**src/rtl/pong_uart_pkg.sv**
```systemverilog
// Shared types and constants for the paddle UART receiver.
// Holds the RX state enum, command bytes and default clock/baud values.
package pong_uart_pkg;

  localparam int DEF_CLK_FREQ = 50000000;
  localparam int DEF_BAUD     = 115200;

  localparam logic [7:0] CMD_P1_UP    = 8'h77;
  localparam logic [7:0] CMD_P1_DN    = 8'h73;
  localparam logic [7:0] CMD_P2_UP    = 8'h69;
  localparam logic [7:0] CMD_P2_DN    = 8'h6B;
  localparam logic [7:0] CMD_START_SP = 8'h20;
  localparam logic [7:0] CMD_START_CR = 8'h0D;

  typedef enum logic [2:0] {
    ST_IDLE,
    ST_START,
    ST_DATA,
`ifdef UART_PARITY_EN
    ST_PARITY,
`endif
    ST_STOP,
    ST_WAIT_IDLE
  } rx_state_t;

endpackage

```
**src/rtl/uart_rx_core.sv**
```systemverilog
// UART byte receiver: 2-flop synchroniser, bit timer and RX FSM.
// Ports: clk, rst (async high), i_rx serial in; o_byte_valid/o_data/o_frame_err.
// Config: UART_PARITY_EN selects 8E1 framing, otherwise 8N1.
module uart_rx_core
  import pong_uart_pkg::*;
#(
  parameter int CLKS_PER_BIT = DEF_CLK_FREQ / DEF_BAUD
) (
  input  logic       clk,
  input  logic       rst,
  input  logic       i_rx,
  output logic       o_byte_valid,
  output logic [7:0] o_data,
  output logic       o_frame_err
);

  localparam int CW = $clog2(CLKS_PER_BIT);
  localparam logic [CW-1:0] FULL = CW'(CLKS_PER_BIT - 1);
  localparam logic [CW-1:0] HALF = CW'(CLKS_PER_BIT / 2 - 1);

  logic            r_s1;
  logic            r_s2;
  logic            r_s3;
  rx_state_t       r_state;
  logic [CW-1:0]   r_cnt;
  logic [2:0]      r_idx;
  logic [7:0]      r_data;
  logic            r_valid;
  logic            r_ferr;
  logic            w_tick;
  logic            w_fall;

  assign w_tick = (r_cnt == FULL);
  // r_s3 is only a delayed copy used for edge detection
  assign w_fall = r_s3 & ~r_s2;

  always_ff @(posedge clk or posedge rst) begin
    if (rst) begin
      r_s1    <= 1'b1;
      r_s2    <= 1'b1;
      r_s3    <= 1'b1;
      r_state <= ST_IDLE;
      r_cnt   <= '0;
      r_idx   <= '0;
      r_data  <= '0;
      r_valid <= 1'b0;
      r_ferr  <= 1'b0;
    end else begin
      r_s1    <= i_rx;
      r_s2    <= r_s1;
      r_s3    <= r_s2;
      r_valid <= 1'b0;
      r_ferr  <= 1'b0;
      unique case (r_state)
        ST_IDLE: begin
          if (w_fall) begin
            r_state <= ST_START;
            r_cnt   <= '0;
          end
        end
        ST_START: begin
          if (r_cnt == HALF) begin
            r_cnt   <= '0;
            r_idx   <= '0;
            // still high at mid start bit: treat as a glitch
            r_state <= r_s2 ? ST_IDLE : ST_DATA;
          end else begin
            r_cnt <= r_cnt + 1'b1;
          end
        end
        ST_DATA: begin
          if (w_tick) begin
            r_cnt  <= '0;
            r_data <= {r_s2, r_data[7:1]};
            r_idx  <= r_idx + 1'b1;
            if (r_idx == 3'd7) begin
`ifdef UART_PARITY_EN
              r_state <= ST_PARITY;
`else
              r_state <= ST_STOP;
`endif
            end
          end else begin
            r_cnt <= r_cnt + 1'b1;
          end
        end
`ifdef UART_PARITY_EN
        ST_PARITY: begin
          if (w_tick) begin
            r_cnt <= '0;
            if (r_s2 != ^r_data) begin
              r_ferr  <= 1'b1;
              r_state <= ST_WAIT_IDLE;
            end else begin
              r_state <= ST_STOP;
            end
          end else begin
            r_cnt <= r_cnt + 1'b1;
          end
        end
`endif
        ST_STOP: begin
          if (w_tick) begin
            r_cnt <= '0;
            if (r_s2) begin
              r_valid <= 1'b1;
              r_state <= ST_IDLE;
            end else begin
              r_ferr  <= 1'b1;
              r_state <= ST_WAIT_IDLE;
            end
          end else begin
            r_cnt <= r_cnt + 1'b1;
          end
        end
        ST_WAIT_IDLE: begin
          if (r_s2) r_state <= ST_IDLE;
        end
        default: r_state <= ST_IDLE;
      endcase
    end
  end

  assign o_byte_valid = r_valid;
  assign o_data       = r_data;
  assign o_frame_err  = r_ferr;

endmodule

```
**src/rtl/uart_paddle_rx.sv**
```systemverilog
// Paddle command front end: decodes UART bytes into held directions + start pulse.
// Ports: clk, rst, uart_rx in; p1/p2 up/down, start_trigger, frame_err out.
// Config: UART_PARITY_EN (passed to uart_rx_core) selects 8E1 framing.
module uart_paddle_rx
  import pong_uart_pkg::*;
#(
  parameter int CLK_FREQ = DEF_CLK_FREQ,
  parameter int BAUD     = DEF_BAUD,
  parameter int HOLD_MS  = 150
) (
  input  logic clk,
  input  logic rst,
  input  logic uart_rx,
  output logic p1_up,
  output logic p1_down,
  output logic p2_up,
  output logic p2_down,
  output logic start_trigger,
  output logic frame_err
);

  localparam int CLKS_PER_BIT = CLK_FREQ / BAUD;
  localparam int HOLD_CYCLES  = CLK_FREQ / 1000 * HOLD_MS;
  localparam int TW           = $clog2(HOLD_CYCLES + 1);
  localparam logic [TW-1:0] HOLD_V = TW'(HOLD_CYCLES);

  logic          w_byte_valid;
  logic [7:0]    w_data;
  logic          w_p1u;
  logic          w_p1d;
  logic          w_p2u;
  logic          w_p2d;
  logic          w_start;
  logic [TW-1:0] r_t_p1u;
  logic [TW-1:0] r_t_p1d;
  logic [TW-1:0] r_t_p2u;
  logic [TW-1:0] r_t_p2d;
  logic          r_start;

  uart_rx_core #(
    .CLKS_PER_BIT(CLKS_PER_BIT)
  ) u_core (
    .clk         (clk),
    .rst         (rst),
    .i_rx        (uart_rx),
    .o_byte_valid(w_byte_valid),
    .o_data      (w_data),
    .o_frame_err (frame_err)
  );

  assign w_p1u   = w_byte_valid && (w_data == CMD_P1_UP);
  assign w_p1d   = w_byte_valid && (w_data == CMD_P1_DN);
  assign w_p2u   = w_byte_valid && (w_data == CMD_P2_UP);
  assign w_p2d   = w_byte_valid && (w_data == CMD_P2_DN);
  assign w_start = w_byte_valid &&
                   (w_data == CMD_START_SP ||
                    w_data == CMD_START_CR);

  // reload beats expiry; the opposite command clears
  function automatic logic [TW-1:0] nxt(
    input logic [TW-1:0] t,
    input logic          ld,
    input logic          clr
  );
    if (ld)           return HOLD_V;
    else if (clr)     return '0;
    else if (t != '0) return t - 1'b1;
    else              return t;
  endfunction

  always_ff @(posedge clk or posedge rst) begin
    if (rst) begin
      r_t_p1u <= '0;
      r_t_p1d <= '0;
      r_t_p2u <= '0;
      r_t_p2d <= '0;
      r_start <= 1'b0;
    end else begin
      r_t_p1u <= nxt(r_t_p1u, w_p1u, w_p1d);
      r_t_p1d <= nxt(r_t_p1d, w_p1d, w_p1u);
      r_t_p2u <= nxt(r_t_p2u, w_p2u, w_p2d);
      r_t_p2d <= nxt(r_t_p2d, w_p2d, w_p2u);
      r_start <= w_start;
    end
  end

  assign p1_up         = (r_t_p1u != '0);
  assign p1_down       = (r_t_p1d != '0);
  assign p2_up         = (r_t_p2u != '0);
  assign p2_down       = (r_t_p2d != '0);
  assign start_trigger = r_start;

endmodule

```
**config.mk**
```make
export PLATFORM = ihp-sg13g2
export DESIGN_NAME = uart_paddle_rx
export DESIGN_NICKNAME = d
export VERILOG_FILES = /design/src/rtl/pong_uart_pkg.sv /design/src/rtl/uart_rx_core.sv /design/src/rtl/uart_paddle_rx.sv
export SDC_FILE = /design/constraint.sdc
export NUM_CORES = 1
export LEC_CHECK = 0
export ABC_AREA = 1
export BUFFER_PORTS_ARGS = -buffer_cell sg13g2_buf_2
export CELL_PAD_IN_SITES_DETAIL_PLACEMENT = 0
export CELL_PAD_IN_SITES_GLOBAL_PLACEMENT = 1
export CORE_AREA = 18 18 182 153
export CTS_CLUSTER_DIAMETER = 50
export DETAILED_ROUTE_END_ITERATION = 8
export DIE_AREA = 0 0 200 171
export MAX_ROUTING_LAYER = Metal4
export PLACE_DENSITY_LB_ADDON = 0.1
export SYNTH_ARGS = -nofsm -noshare
export SYNTH_HDL_FRONTEND = slang
export SYNTH_SLANG_ARGS = --single-unit
```
**constraint.sdc**
```tcl
create_clock -name clk -period 2.7 [get_ports clk]
set_input_delay 0.135 -clock clk [delete_from_list [all_inputs] [get_ports clk]]
set_output_delay 0.135 -clock clk [all_outputs]
set_load 0.005 [all_outputs]
```
Yosys cells after proc, flatten, opt, wreduce, memory -nomap -nowiden. Cells that the tools add are included.

Flip-flop bits (word level): 121. Output and inout port bits: 6. Logic and storage cells: 97.

Add/sub/neg operators: 6. Equality and inequality tests: 19. Mux-type cells: 34. Bitwise gates (word level): 2. Reductions and logical operators: 22.

Operators by type and width (count): 23-bit 2-to-1 mux (12); 23-bit nonzero test (4); 23-bit by 1-bit subtractor with 23-bit output, second input constant (4); 8-bit by 7-bit == test with 1-bit output, second input constant (4); 3-bit 2-to-1 mux (9); 9-bit 2-to-1 mux (3); 9-bit case mux with 3 select lines (1); 3-bit case mux with 5 select lines (1); 3-bit nonzero test (5); 2-bit by 1-bit != test with 1-bit output, second input constant (6); 9-bit by 1-bit adder with 9-bit output, second input constant (1); 9-bit by 8-bit == test with 1-bit output, second input constant (1); 9-bit == test, second input constant (1); 8-bit by 4-bit == test with 1-bit output, second input constant (1); 8-bit by 6-bit == test with 1-bit output, second input constant (1); 3-bit by 2-bit == test with 1-bit output, second input constant (2); 3-bit == test, second input constant (2); 1-bit 2-to-1 mux (6); 3-bit case mux with 2 select lines (1); 6-bit AND reduction (1); 1-bit logical AND (5); 2-bit AND reduction (2); 3-bit by 1-bit adder with 3-bit output, second input constant (1); 3-bit by 1-bit == test with 1-bit output, second input constant (1); 8 further kinds (8).

Longest topological paths before layout. Gate-level depths: netlist of run 1.

Word-level depth: 4. Gate-level depth with buffers: 15. Mapped depth without buffers: 15.

Modules after synthesis. A second synthesis of run 1 with hierarchy kept.

Cells, all modules: 675. Area, all modules: 10873.7 µm².

Modules (own cells, without submodules): uart_paddle_rx (times used 1, cells an instance 509, area each 8319.0 µm², seq. area each 4556.0 µm²); uart_rx_core (times used 1, cells an instance 166, area each 2554.7 µm², seq. area each 1371.7 µm²).

Least setup slack after synthesis of run 1. OpenSTA, ideal clock, no wires.

Path kind: reg-to-reg. From: reg r_t_p1u[0]. To: reg r_t_p1u[1]. Setup time: 126 ps. Data arrival time: 1756 ps. Required time: 2574 ps. Setup slack: 818 ps. Stages on the path, launching flop included: 14. Buffers on the path: 1. Period minus slack after synthesis: 1882 ps. Cell sequence: dfrbpq_1 nor2_2 nand4_1 nor3_2 nand4_1 nor3_2 nand3_1 nor2_2 nand2_2 nor2_2 nand3_1 nor2_2 buf_8 nor3_1.

Elaborated cells on any way between the ends: 6.

RTL lines: from (decl) (RTL line uart_paddle_rx.sv:34) `logic [TW-1:0] r_t_p1u;`; from (signal assigned) (RTL line uart_paddle_rx.sv:79) `r_t_p1u <= nxt(r_t_p1u, w_p1u, w_p1d);`; 23-bit nonzero test; named net p1_up (RTL line uart_paddle_rx.sv:14) `output logic p1_up,`; 3-bit nonzero test (no line).

The timed path passes the listed nets, and every way through them passes these cells. The select of a mux whose other input is x is not followed. A chain may end at the register's enable or synchronous reset.

Worst setup path after layout of run 1.
From: reg r_t_p2u[0]. To: out p2_up.

Word-level cells in the longest chain between the ends: 1.

Ends and longest elaborated chain: from (decl) (RTL line uart_paddle_rx.sv:36) `logic [TW-1:0] r_t_p2u;`; from (signal assigned) (RTL line uart_paddle_rx.sv:81) `r_t_p2u <= nxt(r_t_p2u, w_p2u, w_p2d);`; 23-bit nonzero test (RTL line uart_paddle_rx.sv:89) `assign p2_up = (r_t_p2u != '0);`; to (decl) (RTL line uart_paddle_rx.sv:16) `output logic p2_up,`.

Every way passes these cells.

==> flow_summary_export.csv, run 1 <==
group,metric,value,unit
routing,viasPerCell,5.96,
logic_synthesis,yosysTopAreaCellShare,56.1,%
cts,cts_sinks,121,
cts,insertion_delay,0.36,ns
logic_synthesis,syn_inst,675,
sta,post-route-period-util,90.7,%
sta,min_period,2.45,ns
layout,stdcell_area,12400,um^2
logic_synthesis,yosysSeqAreaShare,56.1,%
place,gp_congestion,0.544,
logic_synthesis,ys_seq_elements,121,
routing,drt_iter0_drc,197,
floorplan,dieHeight,171,um
outcome,violations,"max-fanout violations",
worst_setup_path,crit_path_start_kind,"flop",
place,place_area,10800,um^2
global_routing,grtUsageTotal,9.22,%
sta,rsz0062_at_grt,"yes",
sta,slew_violations,0,
cts,clkTransAtPathRegs,0.02,ns
logic_synthesis,syn_nets,678,
global_routing,grt_pass1_wl,27300,um
global_routing,grt_pass1_vias,4750,
place,io_buffers,8,
layout,fin_nets,766,
logic_synthesis,yosysTopAreaCell,"dfrbpq_1",
power_and_ir_drop,ir_drop,3.81,mV
layout,antenna_cells,0,
routing,drt_wl_total,16100,um
floorplan,fp-row-count,35,
sta,max_slew_margin,87.1,%
sta,max_freq,408,MHz
global_routing,overflow,0,
routing,wire_per_inst,21.0,um
outcome,status,"finished, violations left",
worst_setup_path,crit_fanout,6,
layout,fin_util,57.3,%
sta,finalSetupViolCount,0,
routing,vias,4577,
logic_synthesis,avgSynthCellArea,15.7,um^2
cts,cts_buffer_depth,3,
sta,worst_slack,0.251,ns
sta,fin_worst_skew,0.00455,ns
cts,cts_max_level,5,
worst_setup_path,critPathArrivalTime,2.31,ns
power_and_ir_drop,power.total,0.00515,W
logic_synthesis,synth_warnings,1,
power_and_ir_drop,pwr_density_cell,415,nW/um^2
layout,instances_no_fill,768,
routing,first_pass_iters,4,
floorplan,core-area,21700,um^2
worst_hold_path,hold-path-cell-count,0,
worst_setup_path,worstSetupEndpointType,"output pin",
routing,drtAntennaViolNets,0,
routing,post-route-drc-count,0,
logic_synthesis,ys_types,31,
worst_hold_path,min_path_type,"flop to flop",
power_and_ir_drop,leakage,655,nW
logic_synthesis,syn_area,10600,um^2
floorplan,initial_utilization,48.8,%
cts,cts_root_buf,"buf_8",
cts,numCtsBuffers,49,
floorplan,die_area,34200,um^2
run,drv_cap,0,
logic_synthesis,synth_area_leaders,"dfrbpq_1, nand2_1, nor2_1",
floorplan,io_pins,9,
cts,cts_tree,"done",
worst_setup_path,cp.required,2.57,ns
layout,drive_gt1_share,10.3,%
global_routing,grt_max_degree,17,
worst_setup_path,reg2regPathDepth,15,
place,dpl_worst_slack,0.291,ns
floorplan,nWellTaps,0,
worst_setup_path,path_class,"flop to output pin",
sta,finalHoldViolCount,0,
place,dpl.hpwl,11200,um
place,placed_cells,707,
global_routing,antenna_found_initial,0,
layout,syn_to_final_growth,17.4,%
logic_synthesis,synth_ff_type,"dfrbpq_1",
sta,drv_fanout,1,
floorplan,die_width,200,um
sta,worst_pin_slew,0.323,ns
## cell usage after synthesis, drive strengths merged (13+ instances only)
cell type / instances
a21oi: 50
buf: 15
dfrbpq: 121
inv: 83
nand2: 102
nand3: 22
nand4: 13
nor2: 96
nor2b: 22
nor3: 58
o21ai: 37
## critical path, stage by stage, from the launching register on
cell      delay (ns)
dfrbpq_1        0.19
nor3_1          0.24
nand2b_2        0.13
nor2_1          0.07
nand2_1         0.09
nor2_1          0.11
nand2_1         0.11
nor2_1          0.12
nand2_1         0.14
nor3_2          0.13
nand4_1         0.19
nor3_2          0.16
nand2_2         0.15
buf_2           0.12
## per-stage QoR
step                hold slack [ns]  setup TNS [ns]
CTS                           0.194               0
global placement              0.185               0
global route                  0.201         -0.0233
detailed placement            0.188               0
finish                        0.193               0
floorplan                     0.184               0
## state kept, by name, indices dropped and copies added, names as in the netlist
register and flops:
r_t_p1d 23, r_t_p1u 23, r_t_p2d 23, r_t_p2u 23, start_trigger 1, u_core.o_byte_valid 1, u_core.o_data 8, u_core.o_frame_err 1
u_core.r_cnt 9, u_core.r_idx 3, u_core.r_s1 1, u_core.r_s2 1, u_core.r_s3 1, u_core.r_state 3
## cells in the final DEF (no fill, tap or decap), drive strengths merged, types with 13 or more instances in the layout
cell type | Yosys | routed
inv | 83 | 90
a21oi | 50 | 50
nand4 | 13 | 13
nand3 | 22 | 22
nor3 | 58 | 58
dfrbpq | 121 | 121
nor2 | 96 | 96
o21ai | 37 | 37
nand2 | 102 | 102
nor2b | 22 | 22
buf | 15 | 100
## final cells by class
type | count | area [um^2]
clock buffer | 49 | 1500
fill | 1193 | 9250
timing repair buffer | 52 | 403
sequential | 121 | 5930
inverter | 83 | 452
clock inverter | 7 | 38.1
multi-input combinational | 456 | 4080
## logic make-up (layout without fill, tap and decap cells)
| kind of cell | after synthesis | in the layout | synth area share, % |
|---|---|---|---|
| AO/OA/AOI/OAI | 90 | 90 | 7.88 |
| XOR/XNOR | 21 | 21 | 2.88 |
| multiplexers | 1 | 1 | 0.172 |
| buffers and inverters | 98 | 191 | 5.56 |
| AND/OR/NAND/NOR | 344 | 344 | 27.4 |
| flip-flops | 121 | 121 | 56.1 |
## path summary, 6_finish.rpt
path | slack, ns | endpoint | startpoint
min in group asynchronous | 0.22 | r_t_p1d[17] | rst
max | 0.25 | p2_up | r_t_p2u[0]
max reg2reg | 0.40 | r_t_p2u[18] | r_t_p2u[0]
min reg2reg | 0.19 | u_core.r_s2 | u_core.r_s1
min | 0.19 | u_core.r_s2 | u_core.r_s1
max in group asynchronous | 1.85 | u_core.o_frame_err | rst
## power by group
part / switching, W / internal (W)
Clock: 0.000683 / 0.00176
Sequential: 0.0000229 / 0.00248
Combinational: 0.000137 / 0.0000629
Total: 0.000843 / 0.00430
## per-layer routing
layer | routed length, um | GRT usage (%) | vias up
Metal5 | 0 | - | -
Metal1 | - | - | 2472
Metal3 | 7520 | 11.5 | 38
Metal4 | 114 | 0 | 0
Metal2 | 8460 | 15.5 | 2067
## what timing repair did
action | CTS | global route
gates resized for setup | 0 | 3
setup buffers | 1 | 3
hold buffers | 1 | 0
setup endpoints to repair | 1 | 7
endpoints found under the hold margin | 1 | 0
pin swaps | 1 | 1
Power figures use the tool's default switching activity.
==> inputs of run 2 (changes only) <==
--- a/config.mk
+++ b/config.mk
@@ -9,10 +9,11 @@
 export BUFFER_PORTS_ARGS = -buffer_cell sg13g2_buf_2
 export CELL_PAD_IN_SITES_DETAIL_PLACEMENT = 0
 export CELL_PAD_IN_SITES_GLOBAL_PLACEMENT = 1
-export CORE_AREA = 18 18 182 153
+export CORE_AREA = 18 18 174 146
+export CTS_BUF_LIST = sg13g2_buf_8
 export CTS_CLUSTER_DIAMETER = 50
 export DETAILED_ROUTE_END_ITERATION = 8
-export DIE_AREA = 0 0 200 171
+export DIE_AREA = 0 0 192 164
 export MAX_ROUTING_LAYER = Metal4
 export PLACE_DENSITY_LB_ADDON = 0.1
 export SYNTH_ARGS = -nofsm -noshare
==> constraint.sdc (replaced) <==
create_clock -name clk -period 2.9 [get_ports clk]
set_input_delay 0.145 -clock clk [delete_from_list [all_inputs] [get_ports clk]]
set_output_delay 0.145 -clock clk [all_outputs]
set_load 0.005 [all_outputs]
==> run 2 against run 1 <==
Compared with the run above:
- the flow still finishes with violations (max-fanout violations)
- worst hold slack worse by 0.0021 ns
- sequential cell count stayed put
- first-iteration DRC count is 6.6% lower
- sequential power is 7% lower
- final area is 3.2% lower
- utilization is 4.6 points higher
- clock skew is 0.0017 ns higher
- setup slack better by 0.12 ns
- routed wire length is 5.0% lower
- clock-buffer cell count stayed put
==> flow_summary_export.csv, run 2 (synthesis results as in run 1) <==
group,metric,value,unit
cts,numCtsBuffers,49,
place,dpl.hpwl,10900,um
worst_setup_path,path_class,"flop to output pin",
cts,cts_max_level,5,
worst_setup_path,critPathArrivalTime,2.38,ns
power_and_ir_drop,leakage,536,nW
sta,finalSetupViolCount,0,
sta,drv_fanout,1,
layout,stdcell_area,12000,um^2
run,drv_cap,0,
floorplan,core-area,19400,um^2
global_routing,antenna_found_initial,0,
layout,instances_no_fill,765,
sta,tns,0,ns
outcome,status,"finished, violations left",
power_and_ir_drop,ir_drop,9.19,mV
worst_hold_path,hold-path-cell-count,0,
cts,cts_tree,"done",
global_routing,grtUsageTotal,9.77,%
worst_setup_path,crit_path_start_kind,"flop",
worst_hold_path,min_path_type,"flop to flop",
global_routing,grt_max_degree,17,
routing,drtAntennaViolNets,0,
floorplan,fp-row-count,33,
place,place_area,10800,um^2
power_and_ir_drop,p_int,0.00361,W
power_and_ir_drop,power.total,0.00431,W
cts,clkTransAtPathRegs,0.02,ns
layout,fill_cells,1003,
sta,finalHoldViolCount,0,
power_and_ir_drop,pwr_density_cell,359,nW/um^2
layout,fin_nets,763,
routing,viasPerCell,5.91,
floorplan,die_area,31500,um^2
place,placed_cells,706,
outcome,violations,"max-fanout violations",
power_and_ir_drop,p_sw,0.000706,W
place,io_buffers,8,
cts,insertion_delay,0.29,ns
cts,cts_resized,0,
cts,cts_root_buf,"buf_8",
floorplan,die_width,192,um
place,gp_congestion,0.546,
floorplan,nWellTaps,0,
sta,worst_pin_slew,0.343,ns
global_routing,grt_pass1_vias,4788,
sta,min_period,2.53,ns
routing,wire_per_inst,20.0,um
routing,vias,4523,
global_routing,overflow,0,
worst_setup_path,cp.required,2.76,ns
sta,fin_worst_skew,0.00622,ns
power_and_ir_drop,seqPwrFrac,54.0,%
global_routing,grt_pass1_wl,26700,um
worst_setup_path,rrSetupSlack,0.49,ns
routing,first_pass_iters,4,
floorplan,io_pins,9,
power_and_ir_drop,p_comb_share,4.3,%
floorplan,dieHeight,164,um
layout,seq_area,5930,um^2
layout,multiInputGateArea,4050,um^2
sta,max_slew_margin,86.3,%
layout,final_common_cell,"dfrbpq_1",
sta,post-route-period-util,87.1,%
cts,cts_sinks,121,
cts,cts_buffer_depth,3,
worst_setup_path,crit_fanout,8,
layout,antenna_cells,0,
sta,max_freq,396,MHz
routing,post-route-drc-count,0,
sta,worst_slack,0.375,ns
layout,drive_gt1_share,9.93,%
routing,drt_wl_total,15300,um
power_and_ir_drop,pwr-share-clk,41.8,%
layout,most-common-layout-cells,"dfrbpq_1, nand2_1, inv_1",
place,dpl_worst_slack,0.440,ns
layout,syn_to_final_growth,13.6,%
worst_setup_path,reg2regPathDepth,11,
sta,slew_violations,0,
routing,drt_iter0_drc,184,
worst_setup_path,worstSetupEndpointType,"output pin",
power_and_ir_drop,switching_share,16.4,%
floorplan,initial_utilization,54.5,%
sta,rsz0062_at_grt,"no",
[run 2: cell types whose count changed in the layout (fill, tap and decap cells not counted)]
cell / delta
nor3_1: +2
buf_8: +16
buf_1: -3
nor4_1: +1
buf_16: -16
nor4_2: -1
nor3_2: -2
[run 2: path summary, 6_finish.rpt]
check / start / endpoint
max: r_t_p2d[0] / p2_down
min: u_core.r_s1 / u_core.r_s2
max reg2reg: r_t_p1d[0] / r_t_p1d[3]
min reg2reg: u_core.r_s1 / u_core.r_s2
max in group asynchronous: rst / r_t_p1u[3]
min in group asynchronous: rst / r_t_p2d[5]
[run 2: area by class of cell]
type / count / share of cell area [%]
multi-input cells: 456 / 33.8
repair buffers: 49 / 3.17
inverters: 83 / 3.76
clock inverters: 7 / 0.317
flip-flops and latches: 121 / 49.4
clock buffers: 49 / 9.63
[run 2: power groups by stage]
stage | clock network, W | registers [W] | logic [W]
after floorplan | 0 | 0.00235 | 0.000141
after global placement | 0 | 0.00234 | 0.000182
after detailed placement | 0 | 0.00235 | 0.000183
after CTS | 0.00182 | 0.00233 | 0.000185
after global routing | 0.00191 | 0.00233 | 0.000212
final | 0.00180 | 0.00233 | 0.000184
[run 2: worst max-delay path, cell delays in order (launching register included)]
cell and delay [ns]:
dfrbpq_1 0.21, nor3_1 0.19, nand3_1 0.16, nor3_1 0.19, nand4_1 0.26, nor3_1 0.24
nand4_1 0.19, buf_2 0.14, nor3_2 0.14, nand3_1 0.10, buf_1 0.17, buf_2 0.12
[run 2: routing by layer]
metal	vias to the layer above	part of all wire (%)	track usage, %	wire length [um]
Metal5	-	0	-	0
Metal1	2477	-	-	-
Metal3	33	46	12.1	7100
Metal2	2013	53	16.4	8090
Metal4	0	0.72	0	110
[run 2: repair_timing]
item,4_1_cts,5_1_grt
setup endpoints to repair,0,1
setup buffers,0,2
hold buffers,1,0
hold endpoints to repair,1,0
[run 2: per-stage QoR]
step | hold WS [ns] | utilization (%)
2_1_floorplan | 0.184 | -
3_3_place_gp | 0.186 | 55.6
3_5_place_dp | 0.186 | 55.6
4_1_cts | 0.207 | 61.8
5_1_grt | 0.205 | 61.9
6_report | 0.190 | 61.9
==> inputs of run 3 (changes only) <==
--- a/config.mk
+++ b/config.mk
@@ -6,7 +6,6 @@
 export NUM_CORES = 1
 export LEC_CHECK = 0
 export ABC_AREA = 1
-export BUFFER_PORTS_ARGS = -buffer_cell sg13g2_buf_2
 export CELL_PAD_IN_SITES_DETAIL_PLACEMENT = 0
 export CELL_PAD_IN_SITES_GLOBAL_PLACEMENT = 1
 export CORE_AREA = 18 18 174 146
@@ -14,6 +13,7 @@
 export CTS_CLUSTER_DIAMETER = 50
 export DETAILED_ROUTE_END_ITERATION = 8
 export DIE_AREA = 0 0 192 164
+export DONT_BUFFER_PORTS = 1
 export MAX_ROUTING_LAYER = Metal4
 export PLACE_DENSITY_LB_ADDON = 0.1
 export SYNTH_ARGS = -nofsm -noshare
==> run 3 against run 2 <==
Compared with the run above:
- the flow still finishes with violations (max-fanout violations)
- critical path depth did not move
- non-clock buffer count is 11 lower
- global-route usage about the same
- critical path type is now flop to flop
- largest power group unchanged
==> flow_summary_export.csv, run 3 (synthesis results as in run 1) <==
group,metric,value,unit
global_routing,antenna_found_initial,0,
place,io_buffers,0,
routing,metal2_length,7860,um
cts,cts_root_buf,"buf_8",
floorplan,fp-row-count,33,
worst_setup_path,worstSetupEndpointType,"flop",
global_routing,overflow,0,
routing,first_pass_iters,4,
layout,instances_no_fill,754,
place,place_area,10700,um^2
floorplan,initial_utilization,54.5,%
place,gp_congestion,0.546,
outcome,status,"finished, violations left",
layout,final_common_cell,"dfrbpq_1",
cts,cts_resized,0,
place,dpl_worst_slack,0.319,ns
cts,numCtsBuffers,49,
floorplan,nWellTaps,0,
routing,drt_iter0_drc,162,
place,dpl.hpwl,10900,um
floorplan,io_pins,9,
layout,most-common-layout-cells,"dfrbpq_1, nand2_1, inv_1",
worst_setup_path,critPathArrivalTime,2.79,ns
global_routing,grt_max_degree,17,
sta,fin_worst_skew,0.0101,ns
routing,vias,4496,
worst_setup_path,crit_fanout,8,
power_and_ir_drop,ir_drop,7.63,mV
worst_setup_path,crit_path_start_kind,"flop",
floorplan,die_width,192,um
power_and_ir_drop,leakage,538,nW
global_routing,grtUsageTotal,9.74,%
worst_setup_path,cp.required,3.07,ns
routing,drtAntennaViolNets,0,
floorplan,dieHeight,164,um
cts,cts_buffer_depth,3,
worst_setup_path,crit_path_start,"r_t_p1d[0]",
layout,syn_to_final_growth,12.7,%
floorplan,die_area,31500,um^2
sta,drv_fanout,1,
layout,antenna_cells,0,
sta,finalSetupViolCount,0,
cts,insertion_delay,0.30,ns
sta,min_period,2.61,ns
layout,drive_gt1_share,8.89,%
routing,wl_metal4,204,um
cts,cts_tree,"done",
floorplan,core-area,19400,um^2
cts,cts_max_level,5,
layout,fin_nets,752,
routing,routed-wl-metal3,7150,um
cts,clkTransAtPathRegs,0.02,ns
global_routing,grt_pass1_wl,26200,um
sta,worst_pin_slew,0.363,ns
run,drv_cap,0,
sta,slew_violations,0,
routing,viasPerCell,5.96,
layout,stdcell_area,11900,um^2
worst_hold_path,min_path_type,"input pin to asynchronous set/reset pin",
worst_setup_path,path_class,"flop to flop",
place,placed_cells,696,
power_and_ir_drop,pwr_density_cell,362,nW/um^2
routing,wire_per_inst,20.2,um
sta,worst_slack,0.285,ns
worst_setup_path,reg2reg_from,"r_t_p1d[0]",
sta,post-route-period-util,90.2,%
global_routing,grt_pass1_vias,4659,
routing,drt_wl_total,15200,um
sta,max_freq,382,MHz
sta,tns,0,ns
sta,worst_hold_slack,0.138,ns
sta,finalHoldViolCount,0,
sta,rsz0062_at_grt,"no",
cts,cts_sinks,121,
outcome,violations,"max-fanout violations",
routing,post-route-drc-count,0,
sta,max_slew_margin,85.5,%
==> run 3: repair_timing <==
item	CTS	global route
endpoints found under the hold margin	1	0
setup endpoints to repair	0	1
setup buffers	0	1
hold buffers	1	0
==> run 3: worst max-delay path, cell delays in order, from the launching register on <==
cell and delay, ns:
dfrbpq_1 0.20, nor3_1 0.17, nand2b_2 0.13, nor4_1 0.27
nand4_1 0.33, nor4_1 0.36, nand2_1 0.25, nor2_1 0.16
nand2_1 0.17, nand2_1 0.17, buf_1 0.20, a21oi_1 0.06
==> run 3: stage by stage <==
step,utilization [%],power (W)
after detailed placement,55.1,0.00253
after floorplan,-,0.00249
after global routing,61.4,0.00446
final,61.4,0.00432
after global placement,55.1,0.00253
after CTS,61.4,0.00434
==> run 3: path summary, 6_finish.rpt <==
path / end / slack, ns / cells past startpoint
setup / recovery: r_t_p1d[3] / 0.29 / 11
hold / removal: r_t_p2d[3] / 0.14 / 1
setup reg to reg: r_t_p1d[3] / 0.29 / 11
hold reg to reg: u_core.r_s2 / 0.20 / 0
max in group asynchronous: u_core.o_frame_err / 1.99 / 4
min in group clk: u_core.r_s2 / 0.20 / 0
==> run 3: final cells by class <==
| type | instances | area (um^2) |
|---|---|---|
| clock buffers | 49 | 1160 |
| flip-flops and latches | 121 | 5930 |
| fillers | 1014 | 7490 |
| repair buffers | 38 | 285 |
| clock inverters | 7 | 38.1 |
| multi-input cells | 456 | 4050 |
| inverters | 83 | 452 |
==> run 3: power by group <==
| group | switching (W) | internal [W] |
|---|---|---|
| clock | 0.000561 | 0.00124 |
| sequential | 0.0000189 | 0.00231 |
| combinational | 0.000128 | 0.0000580 |
==> run 3: layer usage <==
metal	vias to the layer above	global-route usage, %	share of wire (%)
Metal1	2453	-	-
Metal2	2007	16.5	52
Metal3	36	12.0	47
Metal4	0	0	1.3
Metal5	-	-	0
